This run uses the IHP SG13G2 PDK with a modified .lib file. The gates' delay, capacitance and power values were changed, so the results differ from those of the original IHP SG13G2. The other PDK files (.lef, .gds, wire RC) are unchanged.

### config.mk
export PLATFORM = ihp-sg13g2
export DESIGN_NAME = btn_bcd_counter
export DESIGN_NICKNAME = d
export VERILOG_FILES = /design/src/rtl/btn_bcd_counter.sv
export SDC_FILE = /design/constraint.sdc
export NUM_CORES = 1
export LEC_CHECK = 0
export BUFFER_PORTS_ARGS = -buffer_cell sg13g2_buf_2
export CORE_UTILIZATION = 60
export CTS_BUF_LIST = sg13g2_buf_2 sg13g2_buf_4 sg13g2_buf_8
export DETAILED_ROUTE_END_ITERATION = 10
export LIB_FILES = /design/modified/sg13g2_stdcell_typ_1p20V_25C.lib
export PLACE_DENSITY_LB_ADDON = 0.08
export SYNTH_ARGS = -nofsm -noshare
export SYNTH_HDL_FRONTEND = slang
export SYNTH_SLANG_ARGS = --single-unit
### constraint.sdc
create_clock -name clk -period 3 [get_ports clk]
set_input_delay 0 -clock clk [delete_from_list [all_inputs] [get_ports clk]]
set_output_delay 0 -clock clk [all_outputs]
set_load 0.01 [all_outputs]
### src/rtl/btn_bcd_counter.sv
// -----------------------------------------------------------------------------
// btn_bcd_counter
//
// Multi-digit decimal up/down counter driven by two raw push-buttons.
// Each button is synchronised (2 flops), polarity-corrected, debounced, and
// turned into a one-cycle step pulse on every press. The step pulses drive a
// BCD counter with ripple carry/borrow across all digits, and every digit is
// decoded to an active-high 7-segment pattern.
//
// Optional feature (compile-time macro):
//   HOLD_REPEAT_EN  - when defined, holding a button auto-repeats: one extra
//                     step REPEAT_DELAY cycles after the press step, then one
//                     every REPEAT_PERIOD cycles while still held. When
//                     undefined, no repeat counters exist and each press
//                     gives exactly one step.
//
// Parameters:
//   DIGITS           number of BCD digits (1..8)
//   DEBOUNCE_CYCLES  consecutive stable cycles before a level is accepted (>=2)
//   BTN_ACTIVE_LOW   1: raw button reads 0 when pressed; 0: reads 1
//   REPEAT_DELAY     hold cycles before auto-repeat starts (>=1)
//   REPEAT_PERIOD    cycles between auto-repeat steps (>=1)
//
// Ports:
//   clk     in   1         single clock, rising edge
//   rst     in   1         asynchronous, active-high reset
//   btn_up  in   1         raw asynchronous increment button
//   btn_dn  in   1         raw asynchronous decrement button
//   count   out  4*DIGITS  BCD value, digit 0 (ones) in bits [3:0]
//   seg     out  7*DIGITS  per-digit segments, digit 0 in bits [6:0],
//                          bit0=a .. bit6=g, active-high
//   wrap    out  1         one-cycle pulse when the count wraps either way
// -----------------------------------------------------------------------------
module btn_bcd_counter #(
  parameter int DIGITS          = 2,
  parameter int DEBOUNCE_CYCLES = 1200000,
  parameter int BTN_ACTIVE_LOW  = 1,
  parameter int REPEAT_DELAY    = 50000000,
  parameter int REPEAT_PERIOD   = 12000000
) (
  input  logic                  clk,
  input  logic                  rst,
  input  logic                  btn_up,
  input  logic                  btn_dn,
  output logic [4*DIGITS-1:0]   count,
  output logic [7*DIGITS-1:0]   seg,
  output logic                  wrap
);

  // Elaboration-time sanity check of the parameter ranges.
  if (DIGITS < 1 || DIGITS > 8 || DEBOUNCE_CYCLES < 2 ||
      REPEAT_DELAY < 1 || REPEAT_PERIOD < 1) begin : g_bad_params
    $error("btn_bcd_counter: parameter out of range");
  end

  localparam int DB_W = $clog2(DEBOUNCE_CYCLES);
  localparam logic [DB_W-1:0] DB_LAST = DB_W'(DEBOUNCE_CYCLES - 1);

  // Raw level that means "not pressed"; synchronisers reset to it so a button
  // held through reset release is seen as a fresh press.
  localparam logic RELEASED_RAW = (BTN_ACTIVE_LOW != 0);

`ifdef HOLD_REPEAT_EN
  localparam int REP_MAX = (REPEAT_DELAY > REPEAT_PERIOD) ? REPEAT_DELAY : REPEAT_PERIOD;
  localparam int REP_W   = (REP_MAX > 1) ? $clog2(REP_MAX) : 1;
  localparam logic [REP_W-1:0] DELAY_LAST  = REP_W'(REPEAT_DELAY - 1);
  localparam logic [REP_W-1:0] PERIOD_LAST = REP_W'(REPEAT_PERIOD - 1);
`endif

  logic [1:0] btn_raw;
  logic [1:0] step;     // [0] = up step, [1] = down step

  assign btn_raw = {btn_dn, btn_up};

  // ---------------------------------------------------------------------------
  // Per-button conditioning: synchroniser, debounce, press-edge step pulse.
  // ---------------------------------------------------------------------------
  for (genvar b = 0; b < 2; b++) begin : g_btn
    logic [1:0]      sync_q;
    logic            synced_pressed;
    logic            accepted;
    logic            accepted_q;
    logic [DB_W-1:0] db_cnt;
    logic            press_rise;
    logic            step_q;

    assign synced_pressed = sync_q[1] ^ RELEASED_RAW;
    assign press_rise     = accepted & ~accepted_q;
    assign step[b]        = step_q;

    // NOTE: sequential state uses non-blocking assignments so every flop
    // samples the pre-edge values and the block order does not matter.
    always_ff @(posedge clk or posedge rst) begin
      if (rst) begin
        sync_q     <= {2{RELEASED_RAW}};
        accepted   <= 1'b0;
        accepted_q <= 1'b0;
        db_cnt     <= '0;
      end else begin
        sync_q     <= {sync_q[0], btn_raw[b]};
        accepted_q <= accepted;
        // The counter only runs while the synced level disagrees with the
        // accepted one; any agreeing cycle restarts the qualification.
        if (synced_pressed == accepted) begin
          db_cnt <= '0;
        end else if (db_cnt == DB_LAST) begin
          accepted <= synced_pressed;
          db_cnt   <= '0;
        end else begin
          db_cnt <= db_cnt + 1'b1;
        end
      end
    end

`ifdef HOLD_REPEAT_EN
    logic [REP_W-1:0] rep_cnt;
    logic             rep_first;  // still waiting for the first (long) delay
    logic             rep_fire;

    // rep_cnt is cleared on the press edge, so it measures cycles since the
    // press step was issued.
    assign rep_fire = accepted & accepted_q &
                      (rep_cnt == (rep_first ? DELAY_LAST : PERIOD_LAST));

    always_ff @(posedge clk or posedge rst) begin
      if (rst) begin
        rep_cnt   <= '0;
        rep_first <= 1'b1;
        step_q    <= 1'b0;
      end else begin
        step_q <= press_rise | rep_fire;
        if (!accepted || press_rise) begin
          rep_cnt   <= '0;
          rep_first <= 1'b1;
        end else if (rep_fire) begin
          rep_cnt   <= '0;
          rep_first <= 1'b0;
        end else begin
          rep_cnt <= rep_cnt + 1'b1;
        end
      end
    end
`else
    always_ff @(posedge clk or posedge rst) begin
      if (rst) begin
        step_q <= 1'b0;
      end else begin
        step_q <= press_rise;
      end
    end
`endif
  end

  // ---------------------------------------------------------------------------
  // BCD increment / decrement candidates with ripple carry / borrow.
  // ---------------------------------------------------------------------------
  logic [4*DIGITS-1:0] count_inc;
  logic [4*DIGITS-1:0] count_dec;
  logic                inc_wraps;
  logic                dec_wraps;

  // NOTE: every output of an always_comb gets a default first, so no path
  // leaves a value unassigned and no latch is inferred.
  always_comb begin
    logic carry;
    logic borrow;
    count_inc = count;
    count_dec = count;
    carry     = 1'b1;
    borrow    = 1'b1;
    for (int i = 0; i < DIGITS; i++) begin
      if (carry) begin
        if (count[4*i +: 4] == 4'd9) begin
          count_inc[4*i +: 4] = 4'd0;
        end else begin
          count_inc[4*i +: 4] = count[4*i +: 4] + 4'd1;
          carry               = 1'b0;
        end
      end
      if (borrow) begin
        if (count[4*i +: 4] == 4'd0) begin
          count_dec[4*i +: 4] = 4'd9;
        end else begin
          count_dec[4*i +: 4] = count[4*i +: 4] - 4'd1;
          borrow              = 1'b0;
        end
      end
    end
    // A carry/borrow that ripples out of the top digit is a wrap-around.
    inc_wraps = carry;
    dec_wraps = borrow;
  end

  // Simultaneous up and down steps cancel.
  always_ff @(posedge clk or posedge rst) begin
    if (rst) begin
      count <= '0;
      wrap  <= 1'b0;
    end else begin
      wrap <= 1'b0;
      if (step[0] && !step[1]) begin
        count <= count_inc;
        wrap  <= inc_wraps;
      end else if (step[1] && !step[0]) begin
        count <= count_dec;
        wrap  <= dec_wraps;
      end
    end
  end

  // ---------------------------------------------------------------------------
  // 7-segment decode, purely combinational from count.
  // ---------------------------------------------------------------------------
  function automatic logic [6:0] seg_of(input logic [3:0] d);
    case (d)
      4'd0:    seg_of = 7'h3F;
      4'd1:    seg_of = 7'h06;
      4'd2:    seg_of = 7'h5B;
      4'd3:    seg_of = 7'h4F;
      4'd4:    seg_of = 7'h66;
      4'd5:    seg_of = 7'h6D;
      4'd6:    seg_of = 7'h7D;
      4'd7:    seg_of = 7'h07;
      4'd8:    seg_of = 7'h7F;
      4'd9:    seg_of = 7'h6F;
      default: seg_of = 7'h00;  // unreachable: count holds only legal BCD
    endcase
  endfunction

  always_comb begin
    seg = '0;
    for (int i = 0; i < DIGITS; i++) begin
      seg[7*i +: 7] = seg_of(count[4*i +: 4]);
    end
  end

endmodule
### ihp-sg13g2_excerpts/config.mk
# Some lines of ihp-sg13g2/config.mk
# A value set with ?= is a default, which the design's own settings replace.
export DONT_USE_CELLS += \
sg13g2_lgcp_1 \
sg13g2_sighold \
sg13g2_slgcp_1 \
sg13g2_dfrbp_2
export MIN_ROUTING_LAYER    ?= Metal2
export MAX_ROUTING_LAYER    ?= Metal5
### ihp-sg13g2_excerpts/tech.lef
# Some lines of ihp-sg13g2/lef/sg13g2_tech.lef
LAYER Metal1
  TYPE ROUTING ;
  DIRECTION HORIZONTAL ;
  PITCH 0.42 ;
  WIDTH 0.16 ;
END Metal1
LAYER Metal2
  TYPE ROUTING ;
  DIRECTION VERTICAL ;
  PITCH 0.48 ;
  WIDTH 0.20 ;
END Metal2
LAYER Metal3
  TYPE ROUTING ;
  DIRECTION HORIZONTAL ;
  PITCH 0.42 ;
  WIDTH 0.20 ;
END Metal3
LAYER Metal4
  TYPE ROUTING ;
  DIRECTION VERTICAL ;
  PITCH 0.48 ;
  WIDTH 0.20 ;
END Metal4
LAYER Metal5
  TYPE ROUTING ;
  DIRECTION HORIZONTAL ;
  PITCH 0.42 ;
  WIDTH 0.20 ;
END Metal5
# Some lines of ihp-sg13g2/lef/sg13g2_stdcell.lef
SITE CoreSite
  CLASS CORE ;
  SIZE 0.48 BY 3.78 ;
END CoreSite
### ihp-sg13g2_excerpts/setRC.tcl
# Some lines of ihp-sg13g2/setRC.tcl
# kohm/um and pF/um, for estimates until the routed wires are extracted.
set_layer_rc -layer Metal2 -resistance 2.53519E-03 -capacitance 1.69121E-04
set_layer_rc -layer Metal3 -resistance 1.54329E-03 -capacitance 1.82832E-04
set_layer_rc -layer Metal4 -resistance 6.31424E-04 -capacitance 1.66454E-04
set_layer_rc -layer Metal5 -resistance 6.84051E-04 -capacitance 8.57431E-05
set_wire_rc -signal -resistance 2.07259E-03 -capacitance 1.73072E-04
set_wire_rc -clock -resistance 2.48603E-03 -capacitance 1.44812E-04
### ihp-sg13g2_excerpts/modified/cells.lib
/* Modified .lib (not the original IHP SG13G2 values) */
/* Excerpt of the modified library that the flow read. Cells: for some kinds of gate, the type with
   the most total area after synthesis (run 1). It also covers part of the worst setup path after
   layout (run 1). Some of that path's arcs have their delay table, with only the index points near
   the path's slews and loads. Of an arc's conditions, only those that set its delay on the path are
   kept. Further tables are examples, with their first few index points only. Other cells,
   attributes and tables are omitted. */
/* /design/modified/sg13g2_stdcell_typ_1p20V_25C.lib (modified) */
library (sg13g2_stdcell_typ_1p20V_25C) {
  delay_model : table_lookup;
  capacitive_load_unit (1,pf);
  leakage_power_unit : "1pW";
  time_unit : "1ns";
  voltage_unit : "1V";
  input_threshold_pct_fall : 50;
  input_threshold_pct_rise : 50;
  nom_voltage : 1.2;
  output_threshold_pct_fall : 50;
  output_threshold_pct_rise : 50;
  slew_lower_threshold_pct_fall : 20;
  slew_lower_threshold_pct_rise : 20;
  slew_upper_threshold_pct_fall : 80;
  slew_upper_threshold_pct_rise : 80;
  power_lut_template (POWER_7x7ds1) {
    variable_1 : input_transition_time;
    variable_2 : total_output_net_capacitance;
  }
  lu_table_template (TIMING_DELAY_7x7ds1) {
    variable_1 : input_net_transition;
    variable_2 : total_output_net_capacitance;
  }
  power_lut_template (passive_POWER_7x1ds1) {
    variable_1 : input_transition_time;
  }
  cell (sg13g2_a21oi_1) {
    area : 9.072;
    cell_leakage_power : 81.2787;
    pin (Y) {
      direction : "output";
      function : "!((A1*A2)+B1)";
      max_capacitance : 0.3;
      timing () {
        related_pin : "A1";
        timing_sense : negative_unate;
        timing_type : combinational;
        cell_rise (TIMING_DELAY_7x7ds1) {
          index_1 ("0.0186, 0.0966, 0.174");
          index_2 ("0.001, 0.0234, 0.039");
          values ( \
            "0.055354, 0.21087, 0.317108", \
            "0.0857244, 0.249171, 0.35591", \
            "0.102349, 0.281373, 0.389471" \
          );
        }
      }
    }
    pin (A1) {
      direction : "input";
      capacitance : 0.00313448;
    }
    pin (A2) {
      direction : "input";
      capacitance : 0.00317147;
    }
    pin (B1) {
      direction : "input";
      capacitance : 0.00299342;
    }
  }
  cell (sg13g2_and2_1) {
    area : 9.072;
    cell_leakage_power : 61.9245;
    pin (X) {
      direction : "output";
      function : "(A*B)";
      max_capacitance : 0.3;
      timing () {
        related_pin : "A";
        timing_sense : positive_unate;
        timing_type : combinational;
        cell_rise (TIMING_DELAY_7x7ds1) {
          index_1 ("0.0186, 0.0966, 0.174");
          index_2 ("0.001, 0.0234");
          values ( \
            "0.0696124, 0.141836", \
            "0.103412, 0.176657", \
            "0.125592, 0.199705" \
          );
        }
      }
    }
    pin (A) {
      direction : "input";
      capacitance : 0.00279682;
    }
    pin (B) {
      direction : "input";
      capacitance : 0.00278973;
    }
  }
  cell (sg13g2_buf_1) {
    area : 7.2576;
    cell_leakage_power : 69.4997;
    pin (X) {
      direction : "output";
      function : "A";
      max_capacitance : 0.3;
      timing () {
        related_pin : "A";
        timing_sense : positive_unate;
        timing_type : combinational;
        cell_rise (TIMING_DELAY_7x7ds1) {
          index_1 ("0.0186, 0.0966");
          index_2 ("0.001, 0.0234, 0.039");
          values ( \
            "0.0397607, 0.092252, 0.127113", \
            "0.0663794, 0.119382, 0.1543" \
          );
        }
      }
    }
    pin (A) {
      direction : "input";
      capacitance : 0.0026029;
    }
  }
  cell (sg13g2_dfrbpq_1) {
    area : 48.9888;
    cell_leakage_power : 219.522;
    pin (Q) {
      direction : "output";
      function : "IQ";
      max_capacitance : 0.3;
      timing () {
        related_pin : "CLK";
        timing_sense : non_unate;
        timing_type : rising_edge;
        cell_rise (TIMING_DELAY_7x7ds1) {
          index_1 ("0.0186, 0.0966");
          index_2 ("0.0234, 0.039");
          values ( \
            "0.161736, 0.193357", \
            "0.189582, 0.221288" \
          );
        }
      }
    }
    pin (CLK) {
      direction : "input";
      capacitance : 0.00332362;
      internal_power () {
        rise_power (passive_POWER_7x1ds1) {
          index_1 ("0.0186, 0.0966");
          values ( \
            "0.00916884, 0.00884821" \
          );
        }
      }
    }
    pin (D) {
      direction : "input";
      capacitance : 0.00170354;
    }
    pin (RESET_B) {
      direction : "input";
      capacitance : 0.00610399;
    }
    ff (IQ,IQN) {
      clear : "RESET_B'";
      clocked_on : "CLK";
      next_state : "D";
    }
  }
  cell (sg13g2_inv_1) {
    area : 5.4432;
    cell_leakage_power : 28.3514;
    pin (Y) {
      direction : "output";
      function : "!(A)";
      max_capacitance : 0.3;
      timing () {
        related_pin : "A";
        timing_sense : negative_unate;
        timing_type : combinational;
        cell_rise (TIMING_DELAY_7x7ds1) {
          index_1 ("0.0186, 0.0966, 0.174");
          index_2 ("0.001, 0.0234");
          values ( \
            "0.0201534, 0.083199", \
            "0.0390367, 0.124831", \
            "0.0484701, 0.157809" \
          );
        }
      }
    }
    pin (A) {
      direction : "input";
      capacitance : 0.00326889;
    }
  }
  cell (sg13g2_mux2_1) {
    area : 18.144;
    cell_leakage_power : 88.682;
    pin (X) {
      direction : "output";
      function : "(!S*A0)+(S*A1)";
      max_capacitance : 0.3;
      timing () {
        related_pin : "A0";
        timing_sense : positive_unate;
        timing_type : combinational;
        cell_rise (TIMING_DELAY_7x7ds1) {
          index_1 ("0.0186, 0.0966");
          index_2 ("0.001, 0.0234, 0.039");
          values ( \
            "0.0692086, 0.131073, 0.169959", \
            "0.100319, 0.162475, 0.201445" \
          );
        }
      }
    }
    pin (A0) {
      direction : "input";
      capacitance : 0.00380935;
    }
    pin (A1) {
      direction : "input";
      capacitance : 0.00395192;
    }
    pin (S) {
      direction : "input";
      capacitance : 0.00691892;
    }
  }
  cell (sg13g2_nand2_1) {
    area : 7.2576;
    cell_leakage_power : 59.3093;
    pin (Y) {
      direction : "output";
      function : "!(A*B)";
      max_capacitance : 0.3;
    }
    pin (A) {
      direction : "input";
      capacitance : 0.00334768;
    }
    pin (B) {
      direction : "input";
      capacitance : 0.00345462;
    }
  }
  cell (sg13g2_nand4_1) {
    area : 10.8864;
    pin (Y) {
      direction : "output";
      function : "!(A*B*C*D)";
      max_capacitance : 0.3;
      timing () {
        related_pin : "A";
        timing_sense : negative_unate;
        timing_type : combinational;
        cell_fall (TIMING_DELAY_7x7ds1) {
          index_1 ("0.0186, 0.0966");
          index_2 ("0.001, 0.0234");
          values ( \
            "0.0617136, 0.255107", \
            "0.0899465, 0.291061" \
          );
        }
      }
      timing () {
        related_pin : "B";
        timing_sense : negative_unate;
        timing_type : combinational;
        cell_fall (TIMING_DELAY_7x7ds1) {
          index_1 ("0.3294, 0.6408, 1.263");
          index_2 ("0.001, 0.0234");
          values ( \
            "0.153541, 0.396174", \
            "0.194023, 0.49517", \
            "0.254157, 0.645405" \
          );
        }
      }
    }
    pin (A) {
      direction : "input";
      capacitance : 0.00333039;
    }
    pin (B) {
      direction : "input";
      capacitance : 0.00349199;
    }
    pin (C) {
      direction : "input";
      capacitance : 0.00351372;
    }
    pin (D) {
      direction : "input";
      capacitance : 0.00347923;
    }
  }
  cell (sg13g2_nor2_1) {
    area : 7.2576;
    cell_leakage_power : 48.0956;
    pin (Y) {
      direction : "output";
      function : "!(A+B)";
      max_capacitance : 0.3;
      timing () {
        related_pin : "B";
        timing_sense : negative_unate;
        timing_type : combinational;
        cell_rise (TIMING_DELAY_7x7ds1) {
          index_1 ("0.0186, 0.0966");
          index_2 ("0.001, 0.0234");
          values ( \
            "0.0350893, 0.166205", \
            "0.0577351, 0.201156" \
          );
        }
      }
      internal_power () {
        related_pin : "B";
        rise_power (POWER_7x7ds1) {
          index_1 ("0.0186, 0.0966");
          index_2 ("0.001, 0.0234, 0.039");
          values ( \
            "0.00145998, 0.00173305, 0.00173469", \
            "0.00140546, 0.0015675, 0.00159072" \
          );
        }
      }
    }
    pin (A) {
      direction : "input";
      capacitance : 0.00319271;
    }
    pin (B) {
      direction : "input";
      capacitance : 0.00306501;
    }
  }
  cell (sg13g2_nor4_2) {
    area : 21.7728;
    pin (Y) {
      direction : "output";
      function : "!(A+B+C+D)";
      max_capacitance : 0.6;
      timing () {
        related_pin : "A";
        timing_sense : negative_unate;
        timing_type : combinational;
        cell_rise (TIMING_DELAY_7x7ds1) {
          index_1 ("0.0966, 0.174, 0.3294");
          index_2 ("0.001, 0.0468, 0.078");
          values ( \
            "0.135293, 0.407999, 0.59119", \
            "0.151781, 0.427337, 0.610737", \
            "0.174178, 0.461314, 0.645314" \
          );
        }
      }
    }
    pin (A) {
      direction : "input";
      capacitance : 0.00604682;
    }
    pin (B) {
      direction : "input";
      capacitance : 0.00600302;
    }
    pin (C) {
      direction : "input";
      capacitance : 0.00595566;
    }
    pin (D) {
      direction : "input";
      capacitance : 0.00581067;
    }
  }
  cell (sg13g2_o21ai_1) {
    area : 9.072;
    cell_leakage_power : 48.1232;
    pin (Y) {
      direction : "output";
      function : "!((A1+A2)*B1)";
      max_capacitance : 0.3;
      timing () {
        related_pin : "A1";
        timing_sense : negative_unate;
        timing_type : combinational;
        cell_rise (TIMING_DELAY_7x7ds1) {
          index_1 ("0.0186, 0.0966, 0.174");
          index_2 ("0.001, 0.0234, 0.039");
          values ( \
            "0.0695152, 0.232572, 0.344223", \
            "0.0991622, 0.266273, 0.378219", \
            "0.118439, 0.295116, 0.407471" \
          );
        }
      }
    }
    pin (A1) {
      direction : "input";
      capacitance : 0.00455159;
    }
    pin (A2) {
      direction : "input";
      capacitance : 0.00450981;
    }
    pin (B1) {
      direction : "input";
      capacitance : 0.004333;
    }
  }
  cell (sg13g2_or2_1) {
    area : 9.072;
    cell_leakage_power : 80.4265;
    pin (X) {
      direction : "output";
      function : "(A+B)";
      max_capacitance : 0.3;
      timing () {
        related_pin : "A";
        timing_sense : positive_unate;
        timing_type : combinational;
        cell_rise (TIMING_DELAY_7x7ds1) {
          index_1 ("0.0186, 0.0966, 0.174");
          index_2 ("0.001, 0.0234");
          values ( \
            "0.0462207, 0.10032", \
            "0.0766949, 0.131223", \
            "0.0963475, 0.151588" \
          );
        }
      }
    }
    pin (A) {
      direction : "input";
      capacitance : 0.00261688;
    }
    pin (B) {
      direction : "input";
      capacitance : 0.00243495;
    }
  }
  cell (sg13g2_xor2_1) {
    area : 14.5152;
    cell_leakage_power : 79.4713;
    pin (X) {
      direction : "output";
      function : "(A^B)";
      max_capacitance : 0.3;
      timing () {
        related_pin : "B";
        timing_sense : positive_unate;
        timing_type : combinational;
        when : "!A";
        cell_fall (TIMING_DELAY_7x7ds1) {
          index_1 ("0.0966, 0.174");
          index_2 ("0.001, 0.0234");
          values ( \
            "0.0874988, 0.136137", \
            "0.104078, 0.153939" \
          );
        }
      }
      internal_power () {
        related_pin : "B";
        rise_power (POWER_7x7ds1) {
          index_1 ("0.0186, 0.0966, 0.174");
          index_2 ("0.001, 0.0234, 0.039");
          values ( \
            "0.00482401, 0.00453976, 0.00439281", \
            "0.00435092, 0.00431324, 0.00421829", \
            "0.00424526, 0.00425964, 0.00418996" \
          );
        }
      }
    }
    pin (A) {
      direction : "input";
      capacitance : 0.00666451;
    }
    pin (B) {
      direction : "input";
      capacitance : 0.00595731;
    }
  }
}
The following results are with the modified .lib, not the original.
Word-level counts from Yosys, hierarchy flattened:

Memories as Yosys holds them, arrays and structs flattened.
Index checks and enable logic that the tools add are counted.

* register bits: 61
* latch bits: 0
* bits in writable memories: 0
* bits in read-only memories: 224
* output and inout bits: 23
* memories: 2

* add/sub/neg operators: 6
* $mul: 0
* div/mod/pow operators: 0
* magnitude comparators: 0
* eq/ne operators: 7
* shifts and indexed selects: 0
* mux-type cells: 20
* bitwise logic cells: 8
* reductions and logical operators: 11

Memory list
* (no name shown): words 16, bits a word 7, read ports 1, clocked after Yosys merged registers in 0, write ports 0, line 215 `case (d)`
* (no name shown): words 16, bits a word 7, read ports 1, clocked after Yosys merged registers in 0, write ports 0, line 215

Operator list (number)
* two-way mux 21 bit: 4
* adder 21 x 1 -> 21 bit, second input constant: 2
* == test 21 bit, second input constant: 2
* two-way mux 4 bit: 6
* two-way mux 8 bit: 2
* adder 4 x 1 -> 4 bit, second input constant: 2
* == test 4 bit, second input constant: 2
* logical NOT 4 bit: 2
* two-way mux 1 bit: 8
* subtractor 4 x 1 -> 4 bit, second input constant: 2
* NOT 1 bit: 6
* AND reduction 2 bit: 2
* nonzero test 2 bit: 2
* AND reduction 3 bit: 1
* AND 1 bit: 2
* == test 1 bit: 2
* logical AND 1 bit: 2
* logical NOT 1 bit: 2
* != test 2 bit, second input constant: 1

Logic depth before layout (Yosys ltp):

Gate-level depths: netlist (run 1).

* word-level depth: 5
* mapped depth: 6
* mapped depth without buffers: 5

Worst setup path after synthesis (run 1):

OpenSTA, ideal clock, no wires.

* kind: register -> register
* start: reg g_btn[1].db_cnt[1]
* end: reg g_btn[1].db_cnt[20]
* arrival: 1.075 ns
* path slack: 1.837 ns
* stages on the path, launching flop included: 6
* period minus slack after synthesis: 1.163 ns
* cell sequence: dfrbpq_1 nand4_1 nor4_2 nand4_1 xnor2_1 nor2_2

* word-level cells in the longest chain between the ends: 3
* elaborated cells on any way between the ends: 4

Ends and longest elaborated chain
* start: declaration: line 83 `logic [DB_W-1:0] db_cnt;`
* start signal: assignment: line 110 `db_cnt <= db_cnt + 1'b1;`
* adder 21 x 1 -> 21 bit / == test 21 bit (equally long branches): line 110, 106
* two-way mux 21 bit (*): line 106 `end else if (db_cnt == DB_LAST) begin`
* two-way mux 21 bit (*): line 104 `if (synced_pressed == accepted) begin`

Every way passes the cells marked *; elsewhere a longest branch is shown, timed or not.
A chain may end at the register's enable or synchronous reset.

Worst setup path after layout (run 1):

* start: reg g_btn[0].db_cnt[0]
* end: reg g_btn[0].db_cnt[20]

* word-level cells in the longest chain between the ends: 3
* elaborated cells on any way between the ends: 4

Ends and longest elaborated chain (line)
* start: declaration: 83
* start signal: assignment: 110
* adder 21 x 1 -> 21 bit / == test 21 bit (equally long branches): 110, 106
* two-way mux 21 bit (*): 106
* two-way mux 21 bit (*): 104

Marks and branches as above.

Use of the excerpt's cells after synthesis (run 1):

Instances and area
* dfrbpq_1: number 61, area of all instances 2988.3 um2
* nor2_1: number 58, area of all instances 420.9 um2
* xor2_1: number 24, area of all instances 348.4 um2
* o21ai_1: number 24, area of all instances 217.7 um2
* nand2_1: number 27, area of all instances 196.0 um2
* nand4_1: number 12, area of all instances 130.6 um2
* buf_1: number 14, area of all instances 101.6 um2
* and2_1: number 11, area of all instances 99.8 um2
* inv_1: number 13, area of all instances 70.8 um2
* a21oi_1: number 7, area of all instances 63.5 um2
* or2_1: number 6, area of all instances 54.4 um2
* nor4_2: number 2, area of all instances 43.5 um2
* mux2_1: number 2, area of all instances 36.3 um2
* other types (15): number 93, area of all instances 1052.2 um2
* total: number 354, area of all instances 5824.1 um2

Slew, load and delay along the final worst setup path (run 1):

Loads are pin plus wire capacitance. Wire resistance can move a delay away from a plain table lookup.

* kind: register -> register
* launch clock arrival: 0.2666 ns

Arc by arc
* dfrbpq_1: pins CLK to Q, edges rise to rise, wire delay to the input 0.0000 ns, input transition 0.0236 ns, fanout 6, load 0.0303 pF, cell delay 0.1775 ns, arrival at the output 0.4441 ns
* nand4_1: pins A to Y, edges rise to fall, wire delay to the input 0.0001 ns, input transition 0.0938 ns, fanout 3, load 0.0199 pF, cell delay 0.2580 ns, arrival at the output 0.7021 ns
* nor4_2: pins A to Y, edges fall to rise, wire delay to the input 0.0004 ns, input transition 0.2659 ns, fanout 7, load 0.0404 pF, cell delay 0.4074 ns, arrival at the output 1.1100 ns
* nand4_1: pins B to Y, edges rise to fall, wire delay to the input 0.0011 ns, input transition 0.3880 ns, fanout 1, load 0.0070 pF, cell delay 0.2292 ns, arrival at the output 1.3404 ns
* xor2_1: pins B to X, edges fall to fall, wire delay to the input 0.0001 ns, input transition 0.1654 ns, fanout 1, load 0.0050 pF, cell delay 0.1110 ns, arrival at the output 1.4515 ns
* nor2_1: pins B to Y, edges fall to rise, wire delay to the input 0.0000 ns, input transition 0.0568 ns, fanout 1, load 0.0024 pF, cell delay 0.0545 ns, arrival at the output 1.5060 ns

* arrival: 1.5060 ns
* data required time: 3.1780 ns
* path slack: 1.6720 ns

The following results are with the modified .lib, not the original.
==> impl_results.md, run 1 <==
* CTS clk-pin slew, worst paths at 0.02 ns
* Cts repair resizes at 0
* Critical Path Source Type: flop
* Crit path required time at 3.18 ns
* Ordered list of cells on the worst path: nand4_1 -> nor4_2 -> nand4_1 -> xor2_1 -> nor2_1
* WL per Instance at slightly above 20 um
* Critical Path Fanout Max at 7
* Initial antenna violation count at 0
* Pwr Total at 0.00147 W
* Total negative slack at 0 ns
* Vias after detailed routing at 2518
* Clk_skew at 0.00316 ns
* Yosys reg bits at 61
* Max VDD drop at around 2 mV
* WHS Path Cells at 3
* GRT Overall Usage at 7.09%
* Worst R2R Setup Slack at about 1.7 ns
* Final ANT Viol Nets at 0
* Htree depth at 4
* Nets at 418
* Leak Pwr at between 100 and 150 nW
* Mapped Avg Cell Area at 16.5 um^2
* Cell Pwr Density at ~220 mW/mm^2
* R2R depth at 5
* Num CTS Buffers at 17
* CP most frequent cell: nand4_1
* Min-delay worst type: input pin to flop
* Die height at 134 um
* Failing checks: fanout limit
* Status: finished, violations left
* Starting density of the core at 62.9%
* I/O Pins at 27
* Die Area at 0.0178 mm^2
* Clk sink count at 61
* RR Startpoint: g_btn[0].db_cnt[0]
* Root buffer cell: buf_4
* Unrepaired setup endpoints after global routing: false
* Vias in the first global route at 2528
* Worst path max stage delay at a little over 0.4 ns
* Worst min-delay path startpoint: btn_up
* Final setup viols at 0
* Crit path arrival time at 1.51 ns
* Hold Path Sink: g_btn[0].sync_q[0]
* Max_cap viols at 0
* CTS Buffer Depth at 2
* DR iter-0 viols at ~160
* HPWL after DPL at slightly above 6000 um
* Max-fanout violation count at 1
* YS warnings at 1
* RD Place Congestion at roughly 0.45
* Total iterations of the first detailed-routing run at 4
* Fmax at between 0.7 and 0.8 GHz
* Die width at ~130 um
* Share of layout cells above drive strength 1 at around an eighth
* Critical Path Slowest Stage Cell: nor4_2
* Clk Latency, worst-skew pair at between 0.2 and 0.3 ns
* Row Count at 25
* Library cells used by synthesis at 28
* Area grow syn2layout at 13.4%
* CP Capture Type: flop
* Synth Net Count at ~360
* Prevailing post-synth register cell: dfrbpq_1
* CTS tree: done
* Period utilization at between 40 and 50%
* Slew at the pin closest to its max-slew limit at a little under 0.4 ns
* DRT Wirelength at 8520 um
* Remaining DRCs at 0
* Diodes inserted at 0
* Pre-CTS setup slack at 1.70 ns
* Reg2reg end: g_btn[0].db_cnt[20]
* Total global routing overflow at 0
* First-pass GRT wire length at 14500 um
* Hold Violations, Final at 0
* Relative slew slack at 84.5%
* Cells after Synth at 354
* Final min period at between 1 and 1.5 ns
* Final WS setup at approximately 1.7 ns
* Core ar. at 0.00925 mm^2
* IO buf count at 26
* Final slew viol count at 0
* Largest net degree at the start of global routing at 17
* Mapped Area at 0.00582 mm^2
* Via/cell ratio at approximately 6
* Well tap count at 0
* WS Path Type: flop to flop
* Post-synthesis sequential area ratio at 51.3%
-- metrics by stage --
stage	cells	cell area [um^2]	utilization (%)	hold WS (ns)
after floorplan	354	5820	-	0.0419
after global placement	392	6150	66.4	0.0878
after detailed placement	392	6150	66.4	0.0882
after CTS	415	6600	71.4	0.0973
after global routing	415	6600	71.4	0.107
final	415	6600	71.4	0.109
-- layout make-up --
| type | count | area [um^2] |
|---|---|---|
| clock inverters | 3 | 16.3 |
| inverters | 13 | 70.8 |
| multi-input cells | 266 | 2660 |
| repair buffers | 55 | 474 |
| fillers | 413 | 2650 |
| clock buffers | 17 | 392 |
| flip-flops and latches | 61 | 2990 |
-- cells in the final DEF (no fill, tap or decap), drive strengths merged, types with 10 or more instances in the layout --
master	netlist	routed
and2	11	11
buf	14	69
dfrbpq	61	61
inv	13	16
nand2	27	27
nand3	19	19
nand4	12	12
nor2	60	60
nor2b	10	10
nor4	10	10
o21ai	24	24
xnor2	21	21
xor2	24	24
-- timing repair --
action                    in CTS  in global routing
hold endpoints to repair       4                  0
setup buffers                  0                  0
hold buffers                   3                  0
-- report_power, final --
| group | switching (W) | internal, W |
|---|---|---|
| logic | 0.0000208 | 0.00000675 |
| clock network | 0.000248 | 0.000265 |
| registers | 0.00000621 | 0.000921 |
-- cell families after synthesis --
kind of cell / synth area share, %
compound gates: 7.01
xor+xnor: 11.2
mux: 0.623
flops: 51.3
buf+inv: 2.96
simple gates: 26.9
-- worst max-delay path by stage --
stage                                  start                   to  slack (ns)  cells after the start
after CTS                 g_btn[0].db_cnt[1]  g_btn[0].db_cnt[20]        1.65                      5
after global placement    g_btn[1].db_cnt[1]  g_btn[1].db_cnt[14]        1.74                      5
after floorplan                          rst             count[0]        1.66                      1
after global routing      g_btn[0].db_cnt[0]  g_btn[0].db_cnt[20]        1.54                      5
final                     g_btn[0].db_cnt[0]  g_btn[0].db_cnt[20]        1.67                      5
after detailed placement  g_btn[1].db_cnt[2]  g_btn[1].db_cnt[20]        1.70                      5
-- state kept, by name, summed over array words and instances, names as in the netlist --
| name | count |
|---|---|
| g_btn.accepted_q | 2 |
| wrap | 1 |
| g_btn.accepted | 2 |
| g_btn.step_q | 2 |
| g_btn.sync_q | 4 |
| g_btn.db_cnt | 42 |
| count | 8 |
-- cell usage after synthesis, types with 3 or more instances --
| cell type | n | share of area [%] |
|---|---|---|
| dfrbpq_1 | 61 | 51 |
| nor2_1 | 58 | 7.2 |
| nand2_1 | 27 | 3.4 |
| o21ai_1 | 24 | 3.7 |
| xor2_1 | 24 | 6.0 |
| xnor2_1 | 21 | 5.2 |
| nand3_1 | 19 | 3.0 |
| buf_1 | 14 | 1.7 |
| inv_1 | 13 | 1.2 |
| nand4_1 | 12 | 2.2 |
| and2_1 | 11 | 1.7 |
| nor2b_1 | 9 | 1.4 |
| nor3_1 | 9 | 1.4 |
| nor4_1 | 8 | 1.5 |
| a21oi_1 | 7 | 1.1 |
| nand2b_1 | 6 | 0.93 |
| or2_1 | 6 | 0.93 |
| a21o_1 | 4 | 0.87 |
| a221oi_1 | 3 | 0.75 |
| a22oi_1 | 3 | 0.56 |
| and4_1 | 3 | 0.75 |
| nand3b_1 | 3 | 0.65 |
-- critical path: cells and delay by family, from the launching register on --
family           cells  cell delay, ns
flip-flops           1            0.18
XOR/XNOR             1            0.11
AND/OR/NAND/NOR      4            0.95
-- per-layer routing --
metal   part of all wire (%)  GRT usage, %  vias to the layer above  routed length [um]
Metal1                     -             -                     1368                   -
Metal2                    54          18.4                     1110                4620
Metal3                    44          10.8                       40                3730
Metal4                   1.9             0                        0                 166
Metal5                     0             0                        -                   0
Power figures use the tool's default switching activity.
==> inputs of run 2 (changes only) <==
--- a/config.mk
+++ b/config.mk
@@ -6,7 +6,7 @@
 export NUM_CORES = 1
 export LEC_CHECK = 0
 export BUFFER_PORTS_ARGS = -buffer_cell sg13g2_buf_2
-export CORE_UTILIZATION = 60
+export CORE_UTILIZATION = 55
 export CTS_BUF_LIST = sg13g2_buf_2 sg13g2_buf_4 sg13g2_buf_8
 export DETAILED_ROUTE_END_ITERATION = 10
 export LIB_FILES = /design/modified/sg13g2_stdcell_typ_1p20V_25C.lib
==> constraint.sdc (replaced) <==
create_clock -name clk -period 1.15 [get_ports clk]
set_input_delay 0 -clock clk [delete_from_list [all_inputs] [get_ports clk]]
set_output_delay 0 -clock clk [all_outputs]
set_load 0.01 [all_outputs]
The following results are with the modified .lib, not the original.
==> run 2 against run 1 <==
  * The flow still finishes with violations (fanout limit)
  * Global-route usage fell by 0.50 points
  * Critical path type unchanged
  * First-iteration DRC count grew 20%
  * Hold slack improved by 0.0015 ns
  * Sequential share of layout area down 1.3 points
==> impl_results.md, run 2 (synthesis gave the netlist of run 1 again) <==
* Nets at 436 (+4.3%)
* Ordered list of cells on the worst path: and2_1 -> a22oi_1 -> nand2b_1 -> o21ai_1 -> nand3_1
* HPWL after DPL at 6390 um (+2.9%)
* Hold Violations, Final at 0 (unchanged)
* Num CTS Buffers at 17 (unchanged)
* Diodes inserted at 0 (unchanged)
* RR Startpoint: count[3]
* Max_cap viols at 0 (unchanged)
* RD Place Congestion at 0.476 (+5.7%)
* Critical Path Source Type: flop
* Cell Pwr Density at 564 mW/mm^2 (+150%)
* Finished Layout Cells at 433 (+4.3%)
* Die Area at 0.0190 mm^2 (+6.7%)
* Die height at 138 um (+3.3%)
* Vias in the first global route at 2623 (+3.8%)
* Fmax at 0.929 GHz (+23%)
* Clk Latency, worst-skew pair at 0.27 ns (about the same)
* Final WS setup at 0.0734 ns (-1.60 ns)
* Largest net degree at the start of global routing at 17 (unchanged)
* Multi-input gate area in the final layout at 0.00269 mm^2 (+1.2%)
* Leak Pwr at 138 nW (+17%)
* Well tap count at 0 (unchanged)
* Period utilization at 93.6% (+49 points)
* Worst path max stage delay at 0.25 ns (-0.16 ns)
* Hold Path Sink: g_btn[0].sync_q[0]
* Htree depth at 4 (unchanged)
* Max-fanout violation count at 1 (unchanged)
* Finished Core Util at 67.6% (-3.7 points)
* Final min period at 1.08 ns (-0.251 ns)
* Share of layout cells above drive strength 1 at 15.0% (+3.2 points)
* Core ar. at 0.0100 mm^2 (+8.6%)
* Final ANT Viol Nets at 0 (unchanged)
* Via/cell ratio at 5.90 (-2.8%)
* Max reg flops at 42 (unchanged)
* Root buffer cell: buf_4
* Largest registers: g_btn.db_cnt: 42 flops, count: 8 flops, g_btn.sync_q: 4 flops
* Status: finished, violations left
* Pwr Total at 0.00383 W (+160%)
* Area grow syn2layout at 16.7%
* Critical Path Slowest Stage Cell: nand2b_1
* Die width at 138 um (+3.3%)
* WS Path Type: flop to flop
* Relative slew slack at 89.3% (+4.8 points)
* Max VDD drop at 5.18 mV (+160%)
* Starting density of the core at 58.0% (-5.0 points)
* Slew at the pin closest to its max-slew limit at 0.268 ns (-0.120 ns)
* Clk_skew at 0.00754 ns (+0.00438 ns)
* Largest register by flop count: g_btn.db_cnt
* CTS tree: done
* Failing checks: fanout limit
* DR iter-0 viols at 189 (+20%)
* Pre-CTS setup slack at -0.0216 ns (-1.72 ns)
* Crit path required time at 1.33 ns (-1.85 ns)
* Min-delay worst type: input pin to flop
* CTS Buffer Depth at 2 (unchanged)
* Final slew viol count at 0 (unchanged)
* Remaining DRCs at 0 (unchanged)
* Commonest non-fill, non-tap cells in the layout: dfrbpq_1, nor2_1, buf_1
* Total global routing overflow at 0 (unchanged)
* Critical Path Fanout Max at 8 (+1)
* Row Count at 26 (+4.0%)
* WL per Instance at 20.0 um (-2.4%)
* CTS clk-pin slew, worst paths at 0.03 ns (about the same)
* Initial antenna violation count at 0 (unchanged)
* R2R depth at 5 (unchanged)
* GRT Overall Usage at 6.59% (-0.50 points)
* First-pass GRT wire length at 14900 um (+2.6%)
* Register area at 0.00299 mm^2 (about the same)
* Total iterations of the first detailed-routing run at 4 (unchanged)
* Total negative slack at 0 ns (unchanged)
* Vias after detailed routing at 2554 (+1.4%)
* Inst Count DP at 402 (+2.6%)
* Worst min-delay path startpoint: btn_up
* Final setup viols at 0 (unchanged)
* Commonest non-fill, non-tap cell in the layout: dfrbpq_1
* WHS Path Cells at 3 (unchanged)
* IO buf count at 26 (unchanged)
* I/O Pins at 27 (unchanged)
* Number of fill cells at 504 (+22%)
* Worst R2R Setup Slack at 0.07 ns (-1.60 ns)
* Clk sink count at 61 (unchanged)
* Reg2reg end: count[7]
* DRT Wirelength at 8680 um (+1.9%)
* Unrepaired setup endpoints after global routing: false
* CP Capture Type: flop
* Crit path arrival time at 1.25 ns (-0.26 ns)
[run 2: changes by cell type in the layout (fill, tap and decap cells not counted), moves of 2 or more]
cell / change
nor4_1: -2
buf_2: +7
buf_1: +9
nor4_2: +2
buf_4: +2
[run 2: worst max path at each step]
stage                               end                from  depth (start not counted)
floorplan           g_btn[1].db_cnt[15]  g_btn[1].db_cnt[0]                          5
global placement    g_btn[0].db_cnt[20]  g_btn[0].db_cnt[1]                          5
detailed placement  g_btn[0].db_cnt[11]  g_btn[0].db_cnt[1]                          5
CTS                  g_btn[0].db_cnt[9]  g_btn[0].db_cnt[1]                          5
global route        g_btn[1].db_cnt[15]  g_btn[1].db_cnt[3]                          7
finish                         count[7]            count[3]                          5
[run 2: critical path: cells and delay by family (launching register included)]
kind               cells  cell delay, ns
AOI/OAI and AO/OA      2            0.29
DFF                    1            0.19
and+or+nand+nor        3            0.50
[run 2: area by class of cell]
| type | count | share of cell area, % |
|---|---|---|
| sequential | 61 | 44.0 |
| multi-input combinational | 266 | 39.6 |
| timing repair buffer | 73 | 9.29 |
| clock buffer | 17 | 5.77 |
| inverter | 13 | 1.07 |
| clock inverter | 3 | 0.240 |
[run 2: where the power goes]
group	switching (W)	total, W	internal (W)
clock network	0.000649	0.00134	0.000692
registers	0.0000143	0.00242	0.00240
logic	0.0000564	0.0000755	0.0000191
total	0.000719	0.00383	0.00311
[run 2: timing repair]
| action | in CTS | in global routing |
|---|---|---|
| hold endpoints to repair | 5 | 0 |
| setup buffers | 0 | 8 |
| hold buffers | 3 | 0 |
| gates resized for setup | 1 | 11 |
| pin swaps | 0 | 7 |
| endpoints found under the setup margin | 9 | 24 |
[run 2: metal layers]
metal   GRT usage (%)  wire [um]  vias up
Metal1              -          -     1400
Metal2           16.4       4670     1144
Metal3           10.6       3970       10
Metal4              0         29        0
Metal5              0          0        -
[run 2: through the flow]
stage | hold slack, ns | instance area (um^2)
after global routing | 0.103 | 6800
after floorplan | 0.0419 | 5830
after global placement | 0.0876 | 6230
final | 0.111 | 6800
after detailed placement | 0.0893 | 6230
after CTS | 0.0976 | 6700
==> inputs of run 3 (changes only) <==
--- a/config.mk
+++ b/config.mk
@@ -8,6 +8,7 @@
 export BUFFER_PORTS_ARGS = -buffer_cell sg13g2_buf_2
 export CORE_UTILIZATION = 55
 export CTS_BUF_LIST = sg13g2_buf_2 sg13g2_buf_4 sg13g2_buf_8
+export CTS_CLUSTER_SIZE = 4
 export DETAILED_ROUTE_END_ITERATION = 10
 export LIB_FILES = /design/modified/sg13g2_stdcell_typ_1p20V_25C.lib
 export PLACE_DENSITY_LB_ADDON = 0.08
==> constraint.sdc (replaced) <==
create_clock -name clk -period 1.15 [get_ports clk]
set_input_delay 0 -clock clk [delete_from_list [all_inputs] [get_ports clk]]
set_output_delay 0 -clock clk [all_outputs]
set_load 0.1 [all_outputs]
The following results are with the modified .lib, not the original.
==> run 3 against run 2 <==
  * The run still ends with fanout limit unresolved
  * Critical path depth increased by 2
  * Register-to-register slack about the same
  * Count of clock-buffer cells in the layout unchanged
  * Sequential share of layout area decreased by 0.85 points
  * Combinational power increased by 3%
  * Hold slack got worse by 0.0093 ns
  * Critical endpoint is now g_btn[1].db_cnt[15]
  * Largest power group unchanged
  * Highest routed layer unchanged
==> impl_results.md, run 3 (synthesis gave the netlist of run 1 again) <==
* Hold WS at 0.102 ns (-0.00926 ns)
* Unrepaired setup endpoints after global routing: false
* Largest registers: g_btn.db_cnt: 42 flops, count: 8 flops, g_btn.sync_q: 4 flops
* Commonest non-fill, non-tap cell in the layout: dfrbpq_1
* Final slew viol count at 0 (unchanged)
* Commonest non-fill, non-tap cells in the layout: dfrbpq_1, nor2_1, buf_2
* Max reg flops at 42 (unchanged)
* Starting density of the core at 58.0% (unchanged)
* Critical Path Fanout Max at 6 (-2)
* Remaining DRCs at 0 (unchanged)
* Cell Pwr Density at 554 mW/mm^2 (-1.7%)
* Area grow syn2layout at 19.0%
* Fmax at 0.921 GHz (-0.89%)
* Metal2 usage at 18.7% (+2.3 points)
* Final setup viols at 0 (unchanged)
* Die width at 138 um (unchanged)
* Max VDD drop at 6.00 mV (+16%)
* Vias in the first global route at 2638 (+0.57%)
* First-pass GRT wire length at 15500 um (+4.0%)
* RD Place Congestion at 0.480 (+0.86%)
* CTS tree: done
* Core ar. at 0.0100 mm^2 (unchanged)
* Num CTS Buffers at 17 (unchanged)
* Pwr Total at 0.00384 W (+0.19%)
* Via/cell ratio at 6.06 (+2.7%)
* Row Count at 26 (unchanged)
* Placed inst area at 0.00634 mm^2 (+1.8%)
* Largest net degree at the start of global routing at 17 (unchanged)
* Initial antenna violation count at 0 (unchanged)
* Total negative slack at 0 ns (unchanged)
* DRT Wirelength at 9070 um (+4.5%)
* Clk sink count at 61 (unchanged)
* Critical Path Source Type: flop
* Htree depth at 4 (unchanged)
* Clk Latency, worst-skew pair at 0.27 ns (about the same)
* Total iterations of the first detailed-routing run at 4 (unchanged)
* Slew at the pin closest to its max-slew limit at 0.244 ns (-0.0233 ns)
* IO buf count at 26 (unchanged)
* Largest register by flop count: g_btn.db_cnt
* Crit path arrival time at 1.27 ns (+0.02 ns)
* Metal3 Resource Use GR at 10.2% (-0.46 points)
* Final instance area at 0.00693 mm^2 (+2.0%)
* Gr busiest metal: Metal2
* Nets at 439 (+0.69%)
* Well tap count at 0 (unchanged)
* Finished Core Util at 69.0% (+1.3 points)
* Crit path required time at 1.33 ns (about the same)
* Failing checks: fanout limit
* CP Capture Type: flop
* Final ANT Viol Nets at 0 (unchanged)
* Status: finished, violations left
* WL per Instance at 20.8 um (+3.8%)
* Total global routing overflow at 0 (unchanged)
* Die height at 138 um (unchanged)
* Min-delay worst type: input pin to flop
* Clk_skew at 0.00419 ns (-0.00335 ns)
* DR iter-0 viols at 244 (+29%)
* Max-fanout violation count at 1 (unchanged)
* Number of fill cells at 488 (-3.2%)
* Leak Pwr at 135 nW (-2.3%)
* WS Path Type: flop to flop
* Relative slew slack at 90.3% (+0.93 points)
* CTS Buffer Depth at 2 (unchanged)
* Period utilization at 94.5% (+0.84 points)
* GRT Overall Usage at 6.95% (+0.36 points)
* Hold Violations, Final at 0 (unchanged)
* Max_cap viols at 0 (unchanged)
* HPWL after DPL at 6700 um (+4.8%)
* Root buffer cell: buf_4
* Diodes inserted at 0 (unchanged)
* Vias after detailed routing at 2642 (+3.4%)
* Share of layout cells above drive strength 1 at 18.6% (+3.6 points)
* Final min period at 1.09 ns (+0.00964 ns)
* I/O Pins at 27 (unchanged)
* CTS clk-pin slew, worst paths at 0.03 ns (about the same)
* Die Area at 0.0190 mm^2 (unchanged)
* Grt Metal4 use at 0% (unchanged)
[run 3: cell types whose count changed in the layout (fill, tap and decap cells not counted), moves of 2 or more]
cell      before  now
a21oi_1        6    4
a21oi_2        1    3
buf_1         35   33
buf_4          3    5
buf_8         16   18
nand2b_1       6    4
nand2b_2       1    3
nor2_1        58   55
nor2_2         2    5
nor3_1         9    7
nor3_2         0    2
[run 3: cell type report]
class	instances	area, um^2	area share, %
Sequential cell	61	2990	43.1
Multi-Input combinational cell	266	2750	39.6
Timing Repair Buffer	76	702	10.1
Inverter	13	85.3	1.23
Clock buffer	17	392	5.65
Clock inverter	3	16.3	0.236
[run 3: worst paths after layout]
path / from / endpoint / slack [ns] / cells after the start
max: g_btn[1].db_cnt[0] / g_btn[1].db_cnt[15] / 0.06 / 7
min: btn_up / g_btn[0].sync_q[0] / 0.10 / 3
max reg2reg: g_btn[1].db_cnt[0] / g_btn[1].db_cnt[15] / 0.06 / 7
min reg2reg: g_btn[1].sync_q[0] / g_btn[1].sync_q[1] / 0.14 / 0
max in group asynchronous: rst / g_btn[0].db_cnt[1] / 0.53 / 5
min in group asynchronous: rst / g_btn[1].db_cnt[6] / 0.24 / 3
[run 3: worst max-delay path, cell delays in order, from the launching register on]
cell      delay [ns]
dfrbpq_1        0.17
nand4_1         0.12
buf_1           0.12
nor4_1          0.16
buf_1           0.11
nand4_1         0.15
xor2_1          0.10
nor2_1          0.06
[run 3: layer usage]
metal   wire length [um]  share of wire (%)
Metal5                 0                  0
Metal4               200                2.2
Metal3              3860                 43
Metal2              5010                 55
[run 3: repair_timing]
item | in CTS | in global routing
hold buffers | 3 | 0
setup buffers | 0 | 4
setup endpoints to repair | 11 | 21
endpoints found under the hold margin | 3 | 0
resized for setup | 5 | 16
pin swaps | 0 | 8
[run 3: stage by stage]
stage          cells  setup WS (ns)
5_1_grt          436       0.000173
3_3_place_gp     409         0.0535
6_report         436         0.0638
2_1_floorplan    354         -0.636
4_1_cts          432        0.00269
3_5_place_dp     409        -0.0322
[run 3: where the power goes]
part	total, W	internal [W]	switching, W
registers	0.00242	0.00240	0.0000152
clock network	0.00135	0.000692	0.000653
logic	0.0000775	0.0000199	0.0000576
total	0.00384	0.00312	0.000726
